--- config.mk ---
export PLATFORM = asap7
export DESIGN_NAME = svnseg_capture
export DESIGN_NICKNAME = d
export VERILOG_FILES = /design/src/rtl/svnseg_pkg.sv /design/src/rtl/svnseg_decode.sv /design/src/rtl/svnseg_capture.sv
export SDC_FILE = /design/constraint.sdc
export NUM_CORES = 1
export LEC_CHECK = 0
export BUFFER_PORTS_ARGS = -buffer_cell BUFx2_ASAP7_75t_R
export CORE_UTILIZATION = 32
export CORNER = WC
export DETAILED_ROUTE_END_ITERATION = 12
export PLACE_DENSITY = 0.51
export SLEW_MARGIN = 20
export SYNTH_ARGS = -nofsm -noshare
export SYNTH_HDL_FRONTEND = slang
export SYNTH_SLANG_ARGS = --single-unit
export TNS_END_PERCENT = 30
--- constraint.sdc ---
# times in ps, capacitances in fF
create_clock -name clk -period 650 [get_ports clk]
set_input_delay 97.5 -clock clk [delete_from_list [all_inputs] [get_ports clk]]
set_output_delay 97.5 -clock clk [all_outputs]
set_load 5 [all_outputs]
--- src/rtl/svnseg_pkg.sv ---
// Shared seven-segment definitions: hex glyph patterns (active-high, bit6=a .. bit0=g),
// the blank pattern and the capture sampler state encoding.
package svnseg_pkg;

    localparam logic [6:0] SEG_0     = 7'h7E;
    localparam logic [6:0] SEG_1     = 7'h30;
    localparam logic [6:0] SEG_2     = 7'h6D;
    localparam logic [6:0] SEG_3     = 7'h79;
    localparam logic [6:0] SEG_4     = 7'h33;
    localparam logic [6:0] SEG_5     = 7'h5B;
    localparam logic [6:0] SEG_6     = 7'h5F;
    localparam logic [6:0] SEG_7     = 7'h70;
    localparam logic [6:0] SEG_8     = 7'h7F;
    localparam logic [6:0] SEG_9     = 7'h7B;
    localparam logic [6:0] SEG_A     = 7'h77;
    localparam logic [6:0] SEG_B     = 7'h1F;
    localparam logic [6:0] SEG_C     = 7'h4E;
    localparam logic [6:0] SEG_D     = 7'h3D;
    localparam logic [6:0] SEG_E     = 7'h4F;
    localparam logic [6:0] SEG_F     = 7'h47;
    localparam logic [6:0] SEG_BLANK = 7'h00;

    typedef enum logic [1:0] {
        ST_IDLE     = 2'd0,
        ST_COUNT    = 2'd1,
        ST_CAPTURED = 2'd2
    } sampler_state_t;

    function automatic logic [6:0] seg_encode(input logic [3:0] value);
        case (value)
            4'h0: seg_encode = SEG_0;
            4'h1: seg_encode = SEG_1;
            4'h2: seg_encode = SEG_2;
            4'h3: seg_encode = SEG_3;
            4'h4: seg_encode = SEG_4;
            4'h5: seg_encode = SEG_5;
            4'h6: seg_encode = SEG_6;
            4'h7: seg_encode = SEG_7;
            4'h8: seg_encode = SEG_8;
            4'h9: seg_encode = SEG_9;
            4'hA: seg_encode = SEG_A;
            4'hB: seg_encode = SEG_B;
            4'hC: seg_encode = SEG_C;
            4'hD: seg_encode = SEG_D;
            4'hE: seg_encode = SEG_E;
            default: seg_encode = SEG_F;
        endcase
    endfunction

endpackage

--- src/rtl/svnseg_decode.sv ---
// Combinational seven-segment decoder: active-high pattern -> {hit, blank, value}.
module svnseg_decode
    import svnseg_pkg::*;
(
    input  logic [6:0] pattern_i,
    output logic       hit_o,
    output logic       blank_o,
    output logic [3:0] value_o
);

    always_comb begin
        hit_o   = 1'b0;
        value_o = 4'h0;
        blank_o = (pattern_i == SEG_BLANK);
        for (int i = 0; i < 16; i++) begin
            if (pattern_i == seg_encode(4'(i))) begin
                hit_o   = 1'b1;
                value_o = 4'(i);
            end
        end
    end

endmodule

--- src/rtl/svnseg_capture.sv ---
// Recovers hex digits from a multiplexed active-low seven-segment display bus.
// Optional per-digit staleness timeout: define SVNSEG_CAPTURE_TIMEOUT_EN.
module svnseg_capture
    import svnseg_pkg::*;
#(
    parameter int NUM_DIGITS     = 4,
    parameter int STABLE_CYCLES  = 4,
    parameter int TIMEOUT_CYCLES = 65536
) (
    input  logic                    clk,
    input  logic                    rst,
    input  logic [6:0]              seg_n,
    input  logic [NUM_DIGITS-1:0]   an_n,
    output logic [4*NUM_DIGITS-1:0] digit,
    output logic [NUM_DIGITS-1:0]   digit_valid,
    output logic [NUM_DIGITS-1:0]   digit_err,
    output logic                    update,
    output sampler_state_t          fsm_state_o
);

    localparam int IDX_W = (NUM_DIGITS > 1) ? $clog2(NUM_DIGITS) : 1;
    localparam int CNT_W = $clog2(STABLE_CYCLES + 1);
    localparam logic [CNT_W-1:0] STABLE_CNT = CNT_W'(STABLE_CYCLES);

    logic [6:0]            seg_q;
    logic [NUM_DIGITS-1:0] an_q;
    logic [6:0]            pat;
    logic [NUM_DIGITS-1:0] act;
    logic                  one_hot;
    logic [IDX_W-1:0]      idx;

    // Inputs are asynchronous to us in practice; all decisions use the registered copy.
    always_ff @(posedge clk or posedge rst) begin
        if (rst) begin
            seg_q <= '1;
            an_q  <= '1;
        end else begin
            seg_q <= seg_n;
            an_q  <= an_n;
        end
    end

    always_comb begin
        pat     = ~seg_q;
        act     = ~an_q;
        one_hot = (act != '0) && ((act & (act - NUM_DIGITS'(1))) == '0);
        idx     = '0;
        for (int i = 0; i < NUM_DIGITS; i++) begin
            if (act[i]) idx = IDX_W'(i);
        end
    end

    sampler_state_t   state_q, state_d;
    logic [CNT_W-1:0] cnt_q, cnt_d;
    logic [6:0]       ref_seg_q, ref_seg_d;
    logic [IDX_W-1:0] ref_idx_q, ref_idx_d;
    logic             match;
    logic             capture;

    assign match = (pat == ref_seg_q) && (idx == ref_idx_q);

    always_ff @(posedge clk or posedge rst) begin
        if (rst) begin
            state_q   <= ST_IDLE;
            cnt_q     <= '0;
            ref_seg_q <= '0;
            ref_idx_q <= '0;
        end else begin
            state_q   <= state_d;
            cnt_q     <= cnt_d;
            ref_seg_q <= ref_seg_d;
            ref_idx_q <= ref_idx_d;
        end
    end

    always_comb begin
        state_d   = state_q;
        cnt_d     = cnt_q;
        ref_seg_d = ref_seg_q;
        ref_idx_d = ref_idx_q;
        if (!one_hot) begin
            state_d = ST_IDLE;
            cnt_d   = '0;
        end else if (state_q == ST_CAPTURED && match) begin
            state_d = ST_CAPTURED;
        end else if (state_q == ST_COUNT && match) begin
            cnt_d   = cnt_q + CNT_W'(1);
            state_d = (cnt_d == STABLE_CNT) ? ST_CAPTURED : ST_COUNT;
        end else begin
            cnt_d     = CNT_W'(1);
            ref_seg_d = pat;
            ref_idx_d = idx;
            state_d   = (STABLE_CYCLES == 1) ? ST_CAPTURED : ST_COUNT;
        end
    end

    // A capture is any edge that enters CAPTURED, but not one that merely holds it.
    always_comb begin
        capture     = (state_d == ST_CAPTURED) && !(state_q == ST_CAPTURED && match);
        fsm_state_o = state_q;
    end

    logic       dec_hit;
    logic       dec_blank;
    logic [3:0] dec_value;

    svnseg_decode u_decode (
        .pattern_i (pat),
        .hit_o     (dec_hit),
        .blank_o   (dec_blank),
        .value_o   (dec_value)
    );

    logic [4*NUM_DIGITS-1:0] digit_q, digit_d;
    logic [NUM_DIGITS-1:0]   valid_q, valid_d;
    logic [NUM_DIGITS-1:0]   err_q, err_d;
    logic                    update_q, update_d;

`ifdef SVNSEG_CAPTURE_TIMEOUT_EN
    localparam int TMO_W = $clog2(TIMEOUT_CYCLES + 1);
    localparam logic [TMO_W-1:0] TMO_MAX = TMO_W'(TIMEOUT_CYCLES);
    logic [TMO_W-1:0] tmo_q [NUM_DIGITS];
    logic [TMO_W-1:0] tmo_d [NUM_DIGITS];

    always_ff @(posedge clk or posedge rst) begin
        if (rst) begin
            for (int i = 0; i < NUM_DIGITS; i++) tmo_q[i] <= '0;
        end else begin
            for (int i = 0; i < NUM_DIGITS; i++) tmo_q[i] <= tmo_d[i];
        end
    end
`else
    if (TIMEOUT_CYCLES > 0) begin : g_no_timeout
    end
`endif

    always_comb begin
        digit_d = digit_q;
        valid_d = valid_q;
        err_d   = err_q;
`ifdef SVNSEG_CAPTURE_TIMEOUT_EN
        // Counters saturate, so the timeout fires once per capture.
        for (int i = 0; i < NUM_DIGITS; i++) begin
            tmo_d[i] = tmo_q[i];
            if (capture && idx == IDX_W'(i)) begin
                tmo_d[i] = '0;
            end else if (tmo_q[i] != TMO_MAX) begin
                tmo_d[i] = tmo_q[i] + TMO_W'(1);
                if (tmo_d[i] == TMO_MAX) valid_d[i] = 1'b0;
            end
        end
`endif
        for (int i = 0; i < NUM_DIGITS; i++) begin
            if (capture && idx == IDX_W'(i)) begin
                if (dec_hit) begin
                    digit_d[4*i +: 4] = dec_value;
                    valid_d[i]        = 1'b1;
                end else if (dec_blank) begin
                    valid_d[i] = 1'b0;
                end else begin
                    err_d[i] = 1'b1;
                end
            end
        end
        update_d = (digit_d != digit_q) || (valid_d != valid_q);
    end

    always_ff @(posedge clk or posedge rst) begin
        if (rst) begin
            digit_q  <= '0;
            valid_q  <= '0;
            err_q    <= '0;
            update_q <= 1'b0;
        end else begin
            digit_q  <= digit_d;
            valid_q  <= valid_d;
            err_q    <= err_d;
            update_q <= update_d;
        end
    end

    assign digit       = digit_q;
    assign digit_valid = valid_q;
    assign digit_err   = err_q;
    assign update      = update_q;

endmodule
Word-level counts from Yosys, hierarchy flattened
Index checks and enable logic that the tools add are counted.
{ "classes": {"reduce_logical": 20, "addsub": 2, "n_eq_ne": 28, "muxes": 61, "n_bitwise": 7} }
{ "ops": {"columns": ["cell", "n"], "rows": [
  ["== test 7 bit (second input constant)", 12],
  ["two-way mux 4 bit", 16],
  ["two-way mux 1 bit", 30],
  ["== test 7 x 6 -> 1 bit (second input constant)", 3],
  ["two-way mux 3 bit", 7],
  ["two-way mux 2 bit", 8],
  ["!= test 16 bit", 1],
  ["AND reduction 3 bit", 5],
  ["logical AND 1 bit", 9],
  ["== test 2 bit (second input constant)", 4],
  ["== test 7 x 5 -> 1 bit (second input constant)", 1],
  ["== test 7 bit", 1],
  ["zero test 7 bit", 1],
  ["inverter 7 bit", 1],
  ["AND 4 bit", 1],
  ["== test 2 x 1 -> 1 bit (second input constant)", 2],
  ["zero test 4 bit", 1],
  ["!= test 4 bit", 1],
  ["inverter 1 bit", 4],
  ["inverter 4 bit", 1],
  ["nonzero test 4 bit", 1],
  ["subtractor 4 x 1 -> 4 bit (second input constant)", 1],
  ["adder 3 x 1 -> 3 bit (second input constant)", 1],
  ["== test 3 bit (second input constant)", 1],
  ["other kinds (5)", 5]
]} }
{ "word_totals": {"wordCells": 131, "regBits": 50, "output_inout_bits": 27, "in_bits": 13} }

Longest topological paths before layout
Gate-level depths: netlist of the first run.
{ "depth": {"depth_word": 22, "depth_mapped": 11, "ltp_nobuf": 8} }

Modules after synthesis
From an unflattened synthesis of the first run, not the netlist that was laid out.
{ "unflattened": {"hier_cells": 323, "hier_area_um2": 44.090} }
{ "by_module_without_submodules": {"columns": ["mod", "cells_per_inst", "instances", "seq_area_each_um2", "area_per_inst_um2"], "rows": [
  ["svnseg_capture", 273, 1, 18.954, 39.191],
  ["svnseg_decode", 50, 1, 0.000, 4.899]
]} }

Worst setup path before layout of the first run
No wires, ideal clock.
{ "synth_timing": {"path_type": "register to register", "startpoint": "register seg_q[2]", "endpoint": "register update_q, in the netlist update", "stages_incl_launch_ff": 11, "path_buffers": 2, "t_arrival_ps": 566.1, "setup_time_ps": 13.8, "slack_ps": 70.1, "required_time_ps": 636.2, "synth_period_minus_slack_ps": 579.9, "cell_sequence": "DFFASRHQNx1 -> BUFx4f -> OA211x2 -> NAND3x2 -> NAND3x1 -> OR4x1 -> BUFx6f -> AND2x4 -> AO32x1 -> AO221x1 -> OR4x1"} }
{ "synth_via": {"elab_chain_cells": 22, "word_cells_on_any_way": 86, "classes_between": "eq/ne (20); mux (54); bitwise (1); reduce/logical (11)"} }
{ "synth_rtl": {"columns": ["element", "line", "source"], "rows": [
  ["start: declaration", "svnseg_capture.sv:25", "logic [6:0] seg_q;"],
  ["start signal: assignment", "svnseg_capture.sv:38", "seg_q <= seg_n;"],
  ["inverter 7 bit *", "svnseg_capture.sv:44", "pat = ~seg_q;"],
  ["== test 7 bit", "svnseg_decode.sv:16", "if (pattern_i == seg_encode(4'(i))) begin"],
  ["two-way mux 1 bit (16 in a row)", "svnseg_decode.sv:16", null],
  ["two-way mux 4 bit / two-way mux 1 bit (equally long branches)", "svnseg_capture.sv:155", "if (dec_hit) begin"],
  ["two-way mux 4 bit / two-way mux 1 bit (equally long branches)", "svnseg_capture.sv:154", "if (capture && idx == IDX_W'(i)) begin"],
  ["!= test 16 bit / != test 4 bit (equally long branches)", "svnseg_capture.sv:165", "update_d = (digit_d != digit_q) || (valid_d != valid_q);"],
  ["logical OR 1 bit *", "svnseg_capture.sv:165", null],
  ["named net update_d", "svnseg_capture.sv:117", "logic update_q, update_d;"],
  ["end signal: assignment", "svnseg_capture.sv:178", "update_q <= update_d;"],
  ["end: declaration", "svnseg_capture.sv:117", null]
]} }
The timed path passes the listed nets; every way through them passes the cells marked *.
A chain may end at the register's enable or synchronous reset.

Worst setup path after layout of the first run
Ends and elaborated chain as after synthesis.

==> metrics.md, run 1 <==
| Metric | Value |
|---|---|
| PortBufs | 39 |
| Worst reg-to-reg setup slack | 16 ps |
| Drc violations | 0 |
| Final setup viols | 0 |
| Power Dens Cells | 2350 nW/µm² |
| Slew margin rel. | 41.1% |
| Final setup margin | between 15 and 20 ps |
| Sequential share of power | 43.6% |
| MaxCap Viol Count | 0 |
| Setup TNS | 0 ps |
| Max Clock Skew | 7.14 ps |
| Clk Latency, worst-skew pair | roughly 90 ps |
| Critical Path Max Stage Delay | 136 ps |
| M2 Track Usage GR | around 14% |
| Async SR Flop Fraction | between 90% and 100% |
| Crit path cell chain | XOR2x2, AND5x1, AO221x1, OR4x1, BUFx6f, NAND2x2, AOI211x1, OR5x1, OR4x1 |
| Max Fanout on Critical Path | 14 |
| Via/cell ratio | between 6 and 7 |
| All-Layer GR Usage | just over 6% |
| Total gr overflow | 0 |
| Final instance area | ~54 µm² |
| # diodes | 0 |
| CORE AREA | 136 µm² |
| Main area contributors after synthesis | DFFASRHQNx1, OA21x2, AO21x1 |
| Leak | 596 nW |
| Yosys top cell area share | between 40% and 50% |
| Largest net degree at the start of global routing | 28 |
| Sequential fraction of the synthesis area | between 40% and 50% |
| Period minus WS final | 634 ps |
| Clock power share | 34.8% |
| Starting density of the core | between 30% and 40% |
| Period utilization | between 90% and 100% |
| Status | finished clean |
| DP HPWL | approximately 720 µm |
| H-tree level count | 2 |
| Syn Inst Count | 318 |
| Worst R2R Start | seg_q[2] |
| Die Area | approximately 190 µm² |
| GP Congestion | 0.557 |
| Vias in the first global route | between 3000 and 4000 |
| M4 usage in global routing | under 10% |
| Cell taking the most area after synthesis | DFFASRHQNx1 |
| Worst R2R End | update |
| Global-route wire length before repair | 1500 µm |
| Hold_sp | an_n[3] |
| CTS Buf Count | 5 |
| Hold depth | 1 |
| Clock-pin slew on the worst setup and hold paths | 41 ps |
| Post_cts resized | 0 |
| Fraction of layout cells with a size suffix above 1 | 35.2% |
| Critical Path Start Type | register |
| CTS sink count | 50 |
| Total net switching power | a little over 0.04 mW |
| Busiest grt layer | M2 |
| DRT Pass-1 Iters | 5 |
| Area growth syn-to-layout | 21.3% |
| FP Rows | 43 |
| CP Capture Type | register |
| DR vias | approximately 3300 |
| DRT antenna net count | 0 |
| Drt total wl | ~940 µm |
| Initial DRC count | 80 |
| Hold endpoint | an_q[3] |
| Slowest stage cell, crit path | DFFASRHQNx1 |
| Synth Warn # | 1 |
| CTS tree | done |
| Synth Cell Area | around 44 µm² |
| Core Util, Final | roughly two fifths |
| Unrepaired setup endpoints after global routing | false |
| IO Pins | 40 |
| Comb pwr share | about 22% |
| Peak supply drop | a little over 0.8 mV |
| Setup CP Type | register to register |
| FF-to-FF path depth | 9 |
| Synth Flop Type | DFFASRHQNx1 |
| Data arrival, critical path | 717 ps |
| Hold Crit Class | input pin to register |
| Sw Share | about 32% |
| Wire per inst | ~1.8 µm |
| Fmax | roughly 1600 MHz |
| Maximum clock path buffer count | 2 |
| Final Max Tran Viols | 0 |
| Die Width | 13.8 µm |
| Vert. Die Dim | between 10 and 15 µm |
| Place WS | approximately 23 ps |
| Distinct cell type count after synthesis | 37 |
| Worst-Margin Slew | 189 ps |
| Worst path top cell family by delay | simple AND/OR/NAND/NOR gates |
| Cell internal pwr | 0.0850 mW |
| M3 Use GR | about an eighth |
| Nets@finish | approximately 440 |
| CP bufs+invs | 1 |
| Root buf cell | BUFx4 |
| Seq cells post-synth | 50 |
| DP Area | between 50 and 60 µm² |
| Most used cell, CP | OR4x1 |
| CP required | 734 ps |
| Avg Cell Area, Syn | ~0.14 µm² |
| Final Hold Fails | 0 |
[layer usage]
metal	wire, µm	vias to the layer above	part of all wire [%]
M5	16	0	1.7
M4	54	18	5.7
M6	0	0	0
M2	408	1858	43
M3	463	137	49
M1	-	1272	-
M7	0	-	0
[Yosys cell counts, types with 10 or more instances]
library cell and number:
NOR2x1 10, DFFASRHQNx1 50, INVx1 45, AO21x1 24, AND4x1 13, XOR2x2 10
BUFx2 10, NAND2x1 21, AND2x2 11, OA21x2 26, AND3x1 16
[area by class of cell]
class | count | area, µm²
Clock buffer | 7 | 0.889
Clock inverter | 1 | 0.0875
Fill cell | 641 | 82.2
Inverter | 45 | 1.98
Multi-Input combinational cell | 202 | 21.7
Sequential cell | 50 | 19.0
Tap cell | 86 | 2.51
Tie cell | 50 | 2.19
Timing Repair Buffer | 74 | 5.58
[how the worst max path moves through the flow]
stage,startpoint,to,slack (ps),cells past startpoint
floorplan,seg_q[2],update,70,10
global placement,seg_q[1],update,30,9
detailed placement,seg_q[1],update,23,9
CTS,seg_q[1],update,18,9
global route,seg_q[0],update,2,10
finish,seg_q[2],update,16,9
[cells by family after synthesis]
| family | Yosys count | synth area share, % |
|---|---|---|
| and+or+nand+nor | 106 | 23.5 |
| AOI/OAI and AO/OA | 81 | 19.9 |
| buffers and inverters | 65 | 8.43 |
| DFF | 50 | 42.7 |
| xor gates and xnor gates | 15 | 5.41 |
| other | 1 | 0.0984 |
[power groups by stage]
stage	sequential, mW	combinational (mW)	clock (mW)
after detailed placement	0.0570	0.0258	0
after CTS	0.0555	0.0259	0.0452
after global placement	0.0570	0.0257	0
after global routing	0.0555	0.0289	0.0472
after floorplan	0.0560	0.0232	0
final	0.0552	0.0274	0.0441
[state kept, by name (all words and copies together), names as in the netlist]
signal,cells
digit,16
ref_seg_q,7
seg_q,7
an_q,4
digit_err,4
digit_valid,4
cnt_q,3
fsm_state_o,2
ref_idx_q,2
update,1
[placed cells by master (no fill, tap or decap), types with 3 or more instances in the layout]
cell          n
BUFx2        69
DFFASRHQNx1  50
TIEHIx1      50
INVx1        44
OA21x2       26
AO21x1       24
NAND2x1      21
AND3x1       16
AND4x1       13
AND2x2       11
NOR2x1       10
XOR2x2       10
AND5x1        8
OR3x1         8
AO32x1        8
OA211x2       5
OR2x2         5
XNOR2x2       5
AO221x1       5
BUFx4         5
OR4x1         4
OR5x1         3
BUFx3         3
[stage by stage]
stage                     hold slack (ps)  power [mW]  instances
after detailed placement             89.4      0.0828        493
after CTS                            2.89       0.127        501
after global placement               89.5      0.0827        493
after global routing               0.0702       0.132        515
final                                6.28       0.127        515
after floorplan                      78.6      0.0792        367
[timing repair]
action | 4_1_cts | 5_1_grt
endpoints found under the setup margin | 0 | 1
hold endpoints to repair | 0 | 10
setup buffers | 0 | 4
hold buffers | 0 | 10
Note: power is estimated with default switching activity, not from simulation.
==> run 2, diff against run 1 <==
--- a/config.mk
+++ b/config.mk
@@ -6,6 +6,8 @@
 export NUM_CORES = 1
 export LEC_CHECK = 0
 export BUFFER_PORTS_ARGS = -buffer_cell BUFx2_ASAP7_75t_R
+export CAP_MARGIN = 20
+export CORE_ASPECT_RATIO = 0.75
 export CORE_UTILIZATION = 32
 export CORNER = WC
 export DETAILED_ROUTE_END_ITERATION = 12
==> metrics.md, run 2 (synthesized netlist as in run 1, its figures left out) <==
| Metric | Value |
|---|---|
| Status | finished clean |
| WL M2 | 422 µm |
| Crit path cell chain | BUFx3, AND3x1, AND5x1, AO221x1, OR3x1, BUFx2, OAI22x1, AO32x1, AO221x1, OR4x1 |
| Most used cell, CP | AO221x1 |
| All-Layer GR Usage | approximately 6.1% |
| Via/cell ratio | about 6.7 |
| Hold Crit Class | input pin to register |
| DRT Pass-1 Iters | 3 |
| GP Congestion | about 0.57 |
| Worst R2R End | update |
| CTS sink count | 50 |
| Sequential share of power | 44.4% |
| Period utilization | between 90% and 100% |
| Final setup viols | 0 |
| Max Clock Skew | between 7 and 8 ps |
| CP required | between 700 and 800 ps |
| Leading cell type in the layout, fill and taps excluded | BUFx2 |
| Multi-input gate area | roughly 22 µm² |
| Global-route wire length before repair | approximately 1500 µm |
| Total net switching power | between 0.04 and 0.05 mW |
| Commonest cells after routing, fill and taps aside | BUFx2, DFFASRHQNx1, TIEHIx1 |
| Wire per inst | 1.87 µm |
| CTS Buf Count | 5 |
| Vert. Die Dim | roughly 12 µm |
| Final Max Tran Viols | 0 |
| Data arrival, critical path | between 700 and 800 ps |
| FP Rows | 37 |
| Cell internal pwr | between 0.08 and 0.09 mW |
| Unrepaired setup endpoints after global routing | false |
| CTS tree | done |
| Fmax | around 1600 MHz |
| Worst-Margin Slew | a little under 200 ps |
| H-tree level count | 2 |
| Period minus WS final | 629 ps |
| Drc violations | 0 |
| Nets@finish | approximately 440 |
| Final Hold Fails | 0 |
| Vias in the first global route | a little under 3000 |
| Die Width | about 16 µm |
| Setup CP Type | register to register |
| # diodes | 0 |
| Routed wl M3 | roughly 410 µm |
| Setup TNS | 0 ps |
| Die Area | around 190 µm² |
| Clk Latency, worst-skew pair | 89 ps |
| Critical Path Max Stage Delay | 115 ps |
| Register Area | about 19 µm² |
| Critical Path Start | seg_q[6] |
| Clock power share | approximately a third |
| Leak | just under 600 nW |
| DR WL M4 | around 76 µm |
| Core Util, Final | about 39% |
| DR vias | about 3300 |
| IO Pins | 40 |
| Crit path to | update |
| Slew margin rel. | between 30% and 40% |
| Largest net degree at the start of global routing | 29 |
| Sw Share | between 30 and 40% |
| Area growth syn-to-layout | 19.5% |
| Max Fanout on Critical Path | 12 |
| Root buf cell | BUFx4 |
| Hold_sp | seg_n[1] |
| Fraction of layout cells with a size suffix above 1 | a little over a third |
| CP Capture Type | register |
| MaxCap Viol Count | 0 |
| Starting density of the core | between 30 and 40% |
| DRT antenna net count | 0 |
| FF-to-FF path depth | 10 |
| Max reg flops | 16 |
| Worst reg-to-reg setup slack | between 20 and 25 ps |
| Peak supply drop | a little over 1 mV |
| Worst R2R Start | seg_q[6] |
| Power Dens Cells | around 2300 nW/µm² |
| Clock-pin slew on the worst setup and hold paths | 47 ps |
| Comb pwr share | between 20% and 30% |
| CORE AREA | around 140 µm² |
| Initial DRC count | 98 |
| Total gr overflow | 0 |
| Drt total wl | roughly 940 µm |
| PortBufs | 39 |
| Maximum clock path buffer count | 2 |
| Slowest stage cell, crit path | DFFASRHQNx1 |
| DP HPWL | 709 µm |
| Fill cells | slightly above 700 |
| Critical Path Start Type | register |
-- run 2: final cells by class --
cell class / instances / area share (%)
Sequential cell: 50 / 35.7
Tap cell: 74 / 4.06
Inverter: 45 / 3.73
Clock inverter: 2 / 0.357
Tie cell: 50 / 4.12
Timing Repair Buffer: 71 / 9.85
Clock buffer: 6 / 1.35
Multi-Input combinational cell: 202 / 40.8
-- run 2: worst max-delay path: cells and delay by family (launching register included) --
family / cells / cell delay [ps]
buffers and inverters: 2 / 116
flip-flops: 1 / 115
AO/OA/AOI/OAI: 4 / 147
AND/OR/NAND/NOR: 4 / 243
-- run 2: worst min path at each step --
stage              endpoint  cells after the start  slack, ps
3_5_place_dp   ref_idx_q[1]                      1         91
6_report           seg_q[1]                      2         27
5_1_grt            seg_q[0]                      2         22
3_3_place_gp   ref_idx_q[1]                      1         90
2_1_floorplan       an_q[0]                      0         79
4_1_cts            seg_q[6]                      1        0.2
-- run 2: routing by layer --
layer  share of wire [%]  vias up  GRT usage [%]
M1                     -     1266              -
M3                    44      180           10.6
M6                     0        0              0
M7                     0        -              0
M4                   8.1       26           1.83
M2                    45     1864           15.7
M5                   2.4        0           1.63
-- run 2: repair_timing --
item	CTS	global route
resized for setup	0	0
endpoints found under the hold margin	5	6
hold buffers	5	6
setup buffers	0	0
-- run 2: through the flow --
stage                     power (mW)  setup slack, ps  instances  cell area [µm²]  hold slack (ps)
after floorplan               0.0792             70.1        367             46.6             78.6
after global placement        0.0827             24.3        481             51.4             89.9
after detailed placement      0.0828             33.7        481             51.4             90.7
after CTS                      0.125             24.6        494             52.7            0.178
after global routing           0.130             3.86        500             53.1             21.6
final                          0.125             20.6        500             53.1             27.2
-- run 2: power groups by stage --
stage | Combinational (mW) | Sequential [mW] | Clock (mW)
finish | 0.0267 | 0.0554 | 0.0424
detailed placement | 0.0258 | 0.0569 | 0
global route | 0.0283 | 0.0556 | 0.0456
global placement | 0.0258 | 0.0569 | 0
CTS | 0.0263 | 0.0554 | 0.0435
floorplan | 0.0232 | 0.0560 | 0
==> run 3, diff against run 2 <==
--- a/config.mk
+++ b/config.mk
@@ -5,13 +5,13 @@
 export SDC_FILE = /design/constraint.sdc
 export NUM_CORES = 1
 export LEC_CHECK = 0
-export BUFFER_PORTS_ARGS = -buffer_cell BUFx2_ASAP7_75t_R
 export CAP_MARGIN = 20
 export CORE_ASPECT_RATIO = 0.75
 export CORE_UTILIZATION = 32
 export CORNER = WC
 export DETAILED_ROUTE_END_ITERATION = 12
-export PLACE_DENSITY = 0.51
+export DONT_BUFFER_PORTS = 1
+export PLACE_DENSITY = 0.48
 export SLEW_MARGIN = 20
 export SYNTH_ARGS = -nofsm -noshare
 export SYNTH_HDL_FRONTEND = slang
==> metrics.md, run 3 (synthesized netlist as in run 1, its figures left out) <==
| Metric | Value |
|---|---|
| Status | finished clean |
| Initial DRC count | 79 |
| CTS sink count | 50 |
| Clock-pin slew on the worst setup and hold paths | ~41 ps |
| Global-route wire length before repair | between 1500 and 2000 µm |
| CP Capture Type | register |
| CORE AREA | ~140 µm² |
| DP HPWL | about 730 µm |
| Total gr overflow | 0 |
| Max reg flops | 16 |
| M3 Use GR | 11.0% |
| Tot Pwr | around 0.12 mW |
| Vias in the first global route | 2823 |
| M2 Track Usage GR | between 10% and 20% |
| CP required | between 700 and 800 ps |
| Period utilization | 96.8% |
| Drt total wl | between 900 and 1000 µm |
| Sw Share | around 33% |
| Root buf cell | BUFx4 |
| Worst R2R End | update |
| Final setup viols | 0 |
| Max Clock Skew | between 5 and 6 ps |
| GP Congestion | between 0.5 and 0.6 |
| H-tree level count | 2 |
| Leak | about 530 nW |
| All-Layer GR Usage | 6.33% |
| Nets@finish | roughly 410 |
| IO Pins | 40 |
| Critical Path Start | seg_q[1] |
| Worst-Margin Slew | between 150 and 200 ps |
| Final Max Tran Viols | 0 |
| DRT antenna net count | 0 |
| Fmax | roughly 1600 MHz |
| PortBufs | 0 |
| Clock power share | between 30% and 40% |
| Starting density of the core | 32.8% |
| Final setup margin | between 20 and 25 ps |
| Largest net degree at the start of global routing | 34 |
| Unrepaired setup endpoints after global routing | false |
| Fraction of layout cells with a size suffix above 1 | slightly above 30% |
| Commonest cells after routing, fill and taps aside | DFFASRHQNx1, TIEHIx1, INVx1 |
| Hold Crit Class | input pin to register |
| Power Dens Cells | 2350 nW/µm² |
| Peak supply drop | between 0.8 and 0.9 mV |
| Total net switching power | 0.0401 mW |
| Slew margin rel. | between 40% and 50% |
| DR vias | 3246 |
| Busiest grt layer | M2 |
| Max Fanout on Critical Path | 10 |
| DRT Pass-1 Iters | 4 |
| Data arrival, critical path | ~690 ps |
| Drc violations | 0 |
| Die Area | 190 µm² |
| Worst R2R Start | seg_q[1] |
| # diodes | 0 |
| Sequential share of power | between 40 and 50% |
| M4 usage in global routing | under 10% |
| Die Width | 15.6 µm |
| Cell internal pwr | 0.0797 mW |
| Period minus WS final | roughly 630 ps |
| Critical Path Start Type | register |
| Final Hold Fails | 0 |
| Vert. Die Dim | ~12 µm |
| FP Rows | 37 |
| Clk Latency, worst-skew pair | about 86 ps |
| MaxCap Viol Count | 0 |
| Comb pwr share | a little under a quarter |
| Crit path to | update |
| Setup TNS | 0 ps |
| Place WS | between 15 and 20 ps |
| Wire per inst | 2.04 µm |
| CTS Buf Count | 5 |
| Maximum clock path buffer count | 2 |
| Via/cell ratio | 6.85 |
| CTS tree | done |
| FF-to-FF path depth | 9 |
| Worst reg-to-reg setup slack | just over 20 ps |
| Area growth syn-to-layout | 15.4% |
| Setup CP Type | register to register |
==> run 3: cell count changes in the layout (fill, tap and decap cells not counted) <==
cell / previous run / this run
BUFx8: 0 / 1
BUFx6f: 0 / 2
INVx6: 1 / 0
BUFx3: 4 / 2
INVx2: 1 / 0
BUFx2: 67 / 42
BUFx10: 1 / 0
INVx3: 1 / 2
==> run 3: power groups by stage <==
stage                     clock [mW]  combinational, mW  sequential (mW)
after global routing          0.0416             0.0289           0.0552
final                         0.0380             0.0274           0.0550
after global placement             0             0.0250           0.0566
after CTS                     0.0391             0.0260           0.0552
after detailed placement           0             0.0250           0.0567
after floorplan                    0             0.0232           0.0560
==> run 3: critical path, stage by stage (launching register included) <==
cell	delay [ps]
DFFASRHQNx1	143
XOR2x2	70
AND4x1	49
AND4x1	61
AND4x1	84
BUFx2	61
AO21x1	42
AND3x1	39
OR3x1	26
OR4x1	24
==> run 3: layout make-up <==
type | instances | area (µm²)
tap | 74 | 2.16
multi-input combinational | 202 | 21.7
clock inverter | 1 | 0.0729
sequential | 50 | 19.0
tie | 50 | 2.19
timing repair buffer | 46 | 3.53
fill | 671 | 84.1
inverter | 45 | 2.00
clock buffer | 6 | 0.685
==> run 3: through the flow <==
step           util [%]  instances  hold WS, ps  area, µm²
2_1_floorplan         -        367         78.6       46.6
3_3_place_gp       36.0        443         78.7       48.7
3_5_place_dp       36.0        443         78.7       48.7
4_1_cts            37.1        461         2.57       50.2
5_1_grt            37.9        474        0.327       51.3
6_report           37.9        474         7.44       51.3
==> run 3: worst min path at each step <==
stage | startpoint | slack (ps) | endpoint | cells past startpoint
global route | seg_n[4] | 0.3 | seg_q[4] | 1
detailed placement | an_n[2] | 79 | an_q[2] | 0
floorplan | an_n[0] | 79 | an_q[0] | 0
CTS | seg_n[3] | 3 | seg_q[3] | 1
global placement | an_n[3] | 79 | an_q[3] | 0
finish | seg_n[4] | 7 | seg_q[4] | 1
==> run 3: layer usage <==
layer,vias to the layer above,wire length (µm)
M1,1215,-
M2,1831,433
M3,169,423
M4,31,79
M5,0,30
M6,0,0
M7,-,0
==> run 3: what timing repair did <==
| item | in CTS | in global routing |
|---|---|---|
| hold buffers | 11 | 10 |
| gates resized for setup | 0 | 1 |
| setup buffers | 0 | 3 |
| setup endpoints to repair | 0 | 1 |
| hold endpoints to repair | 11 | 10 |
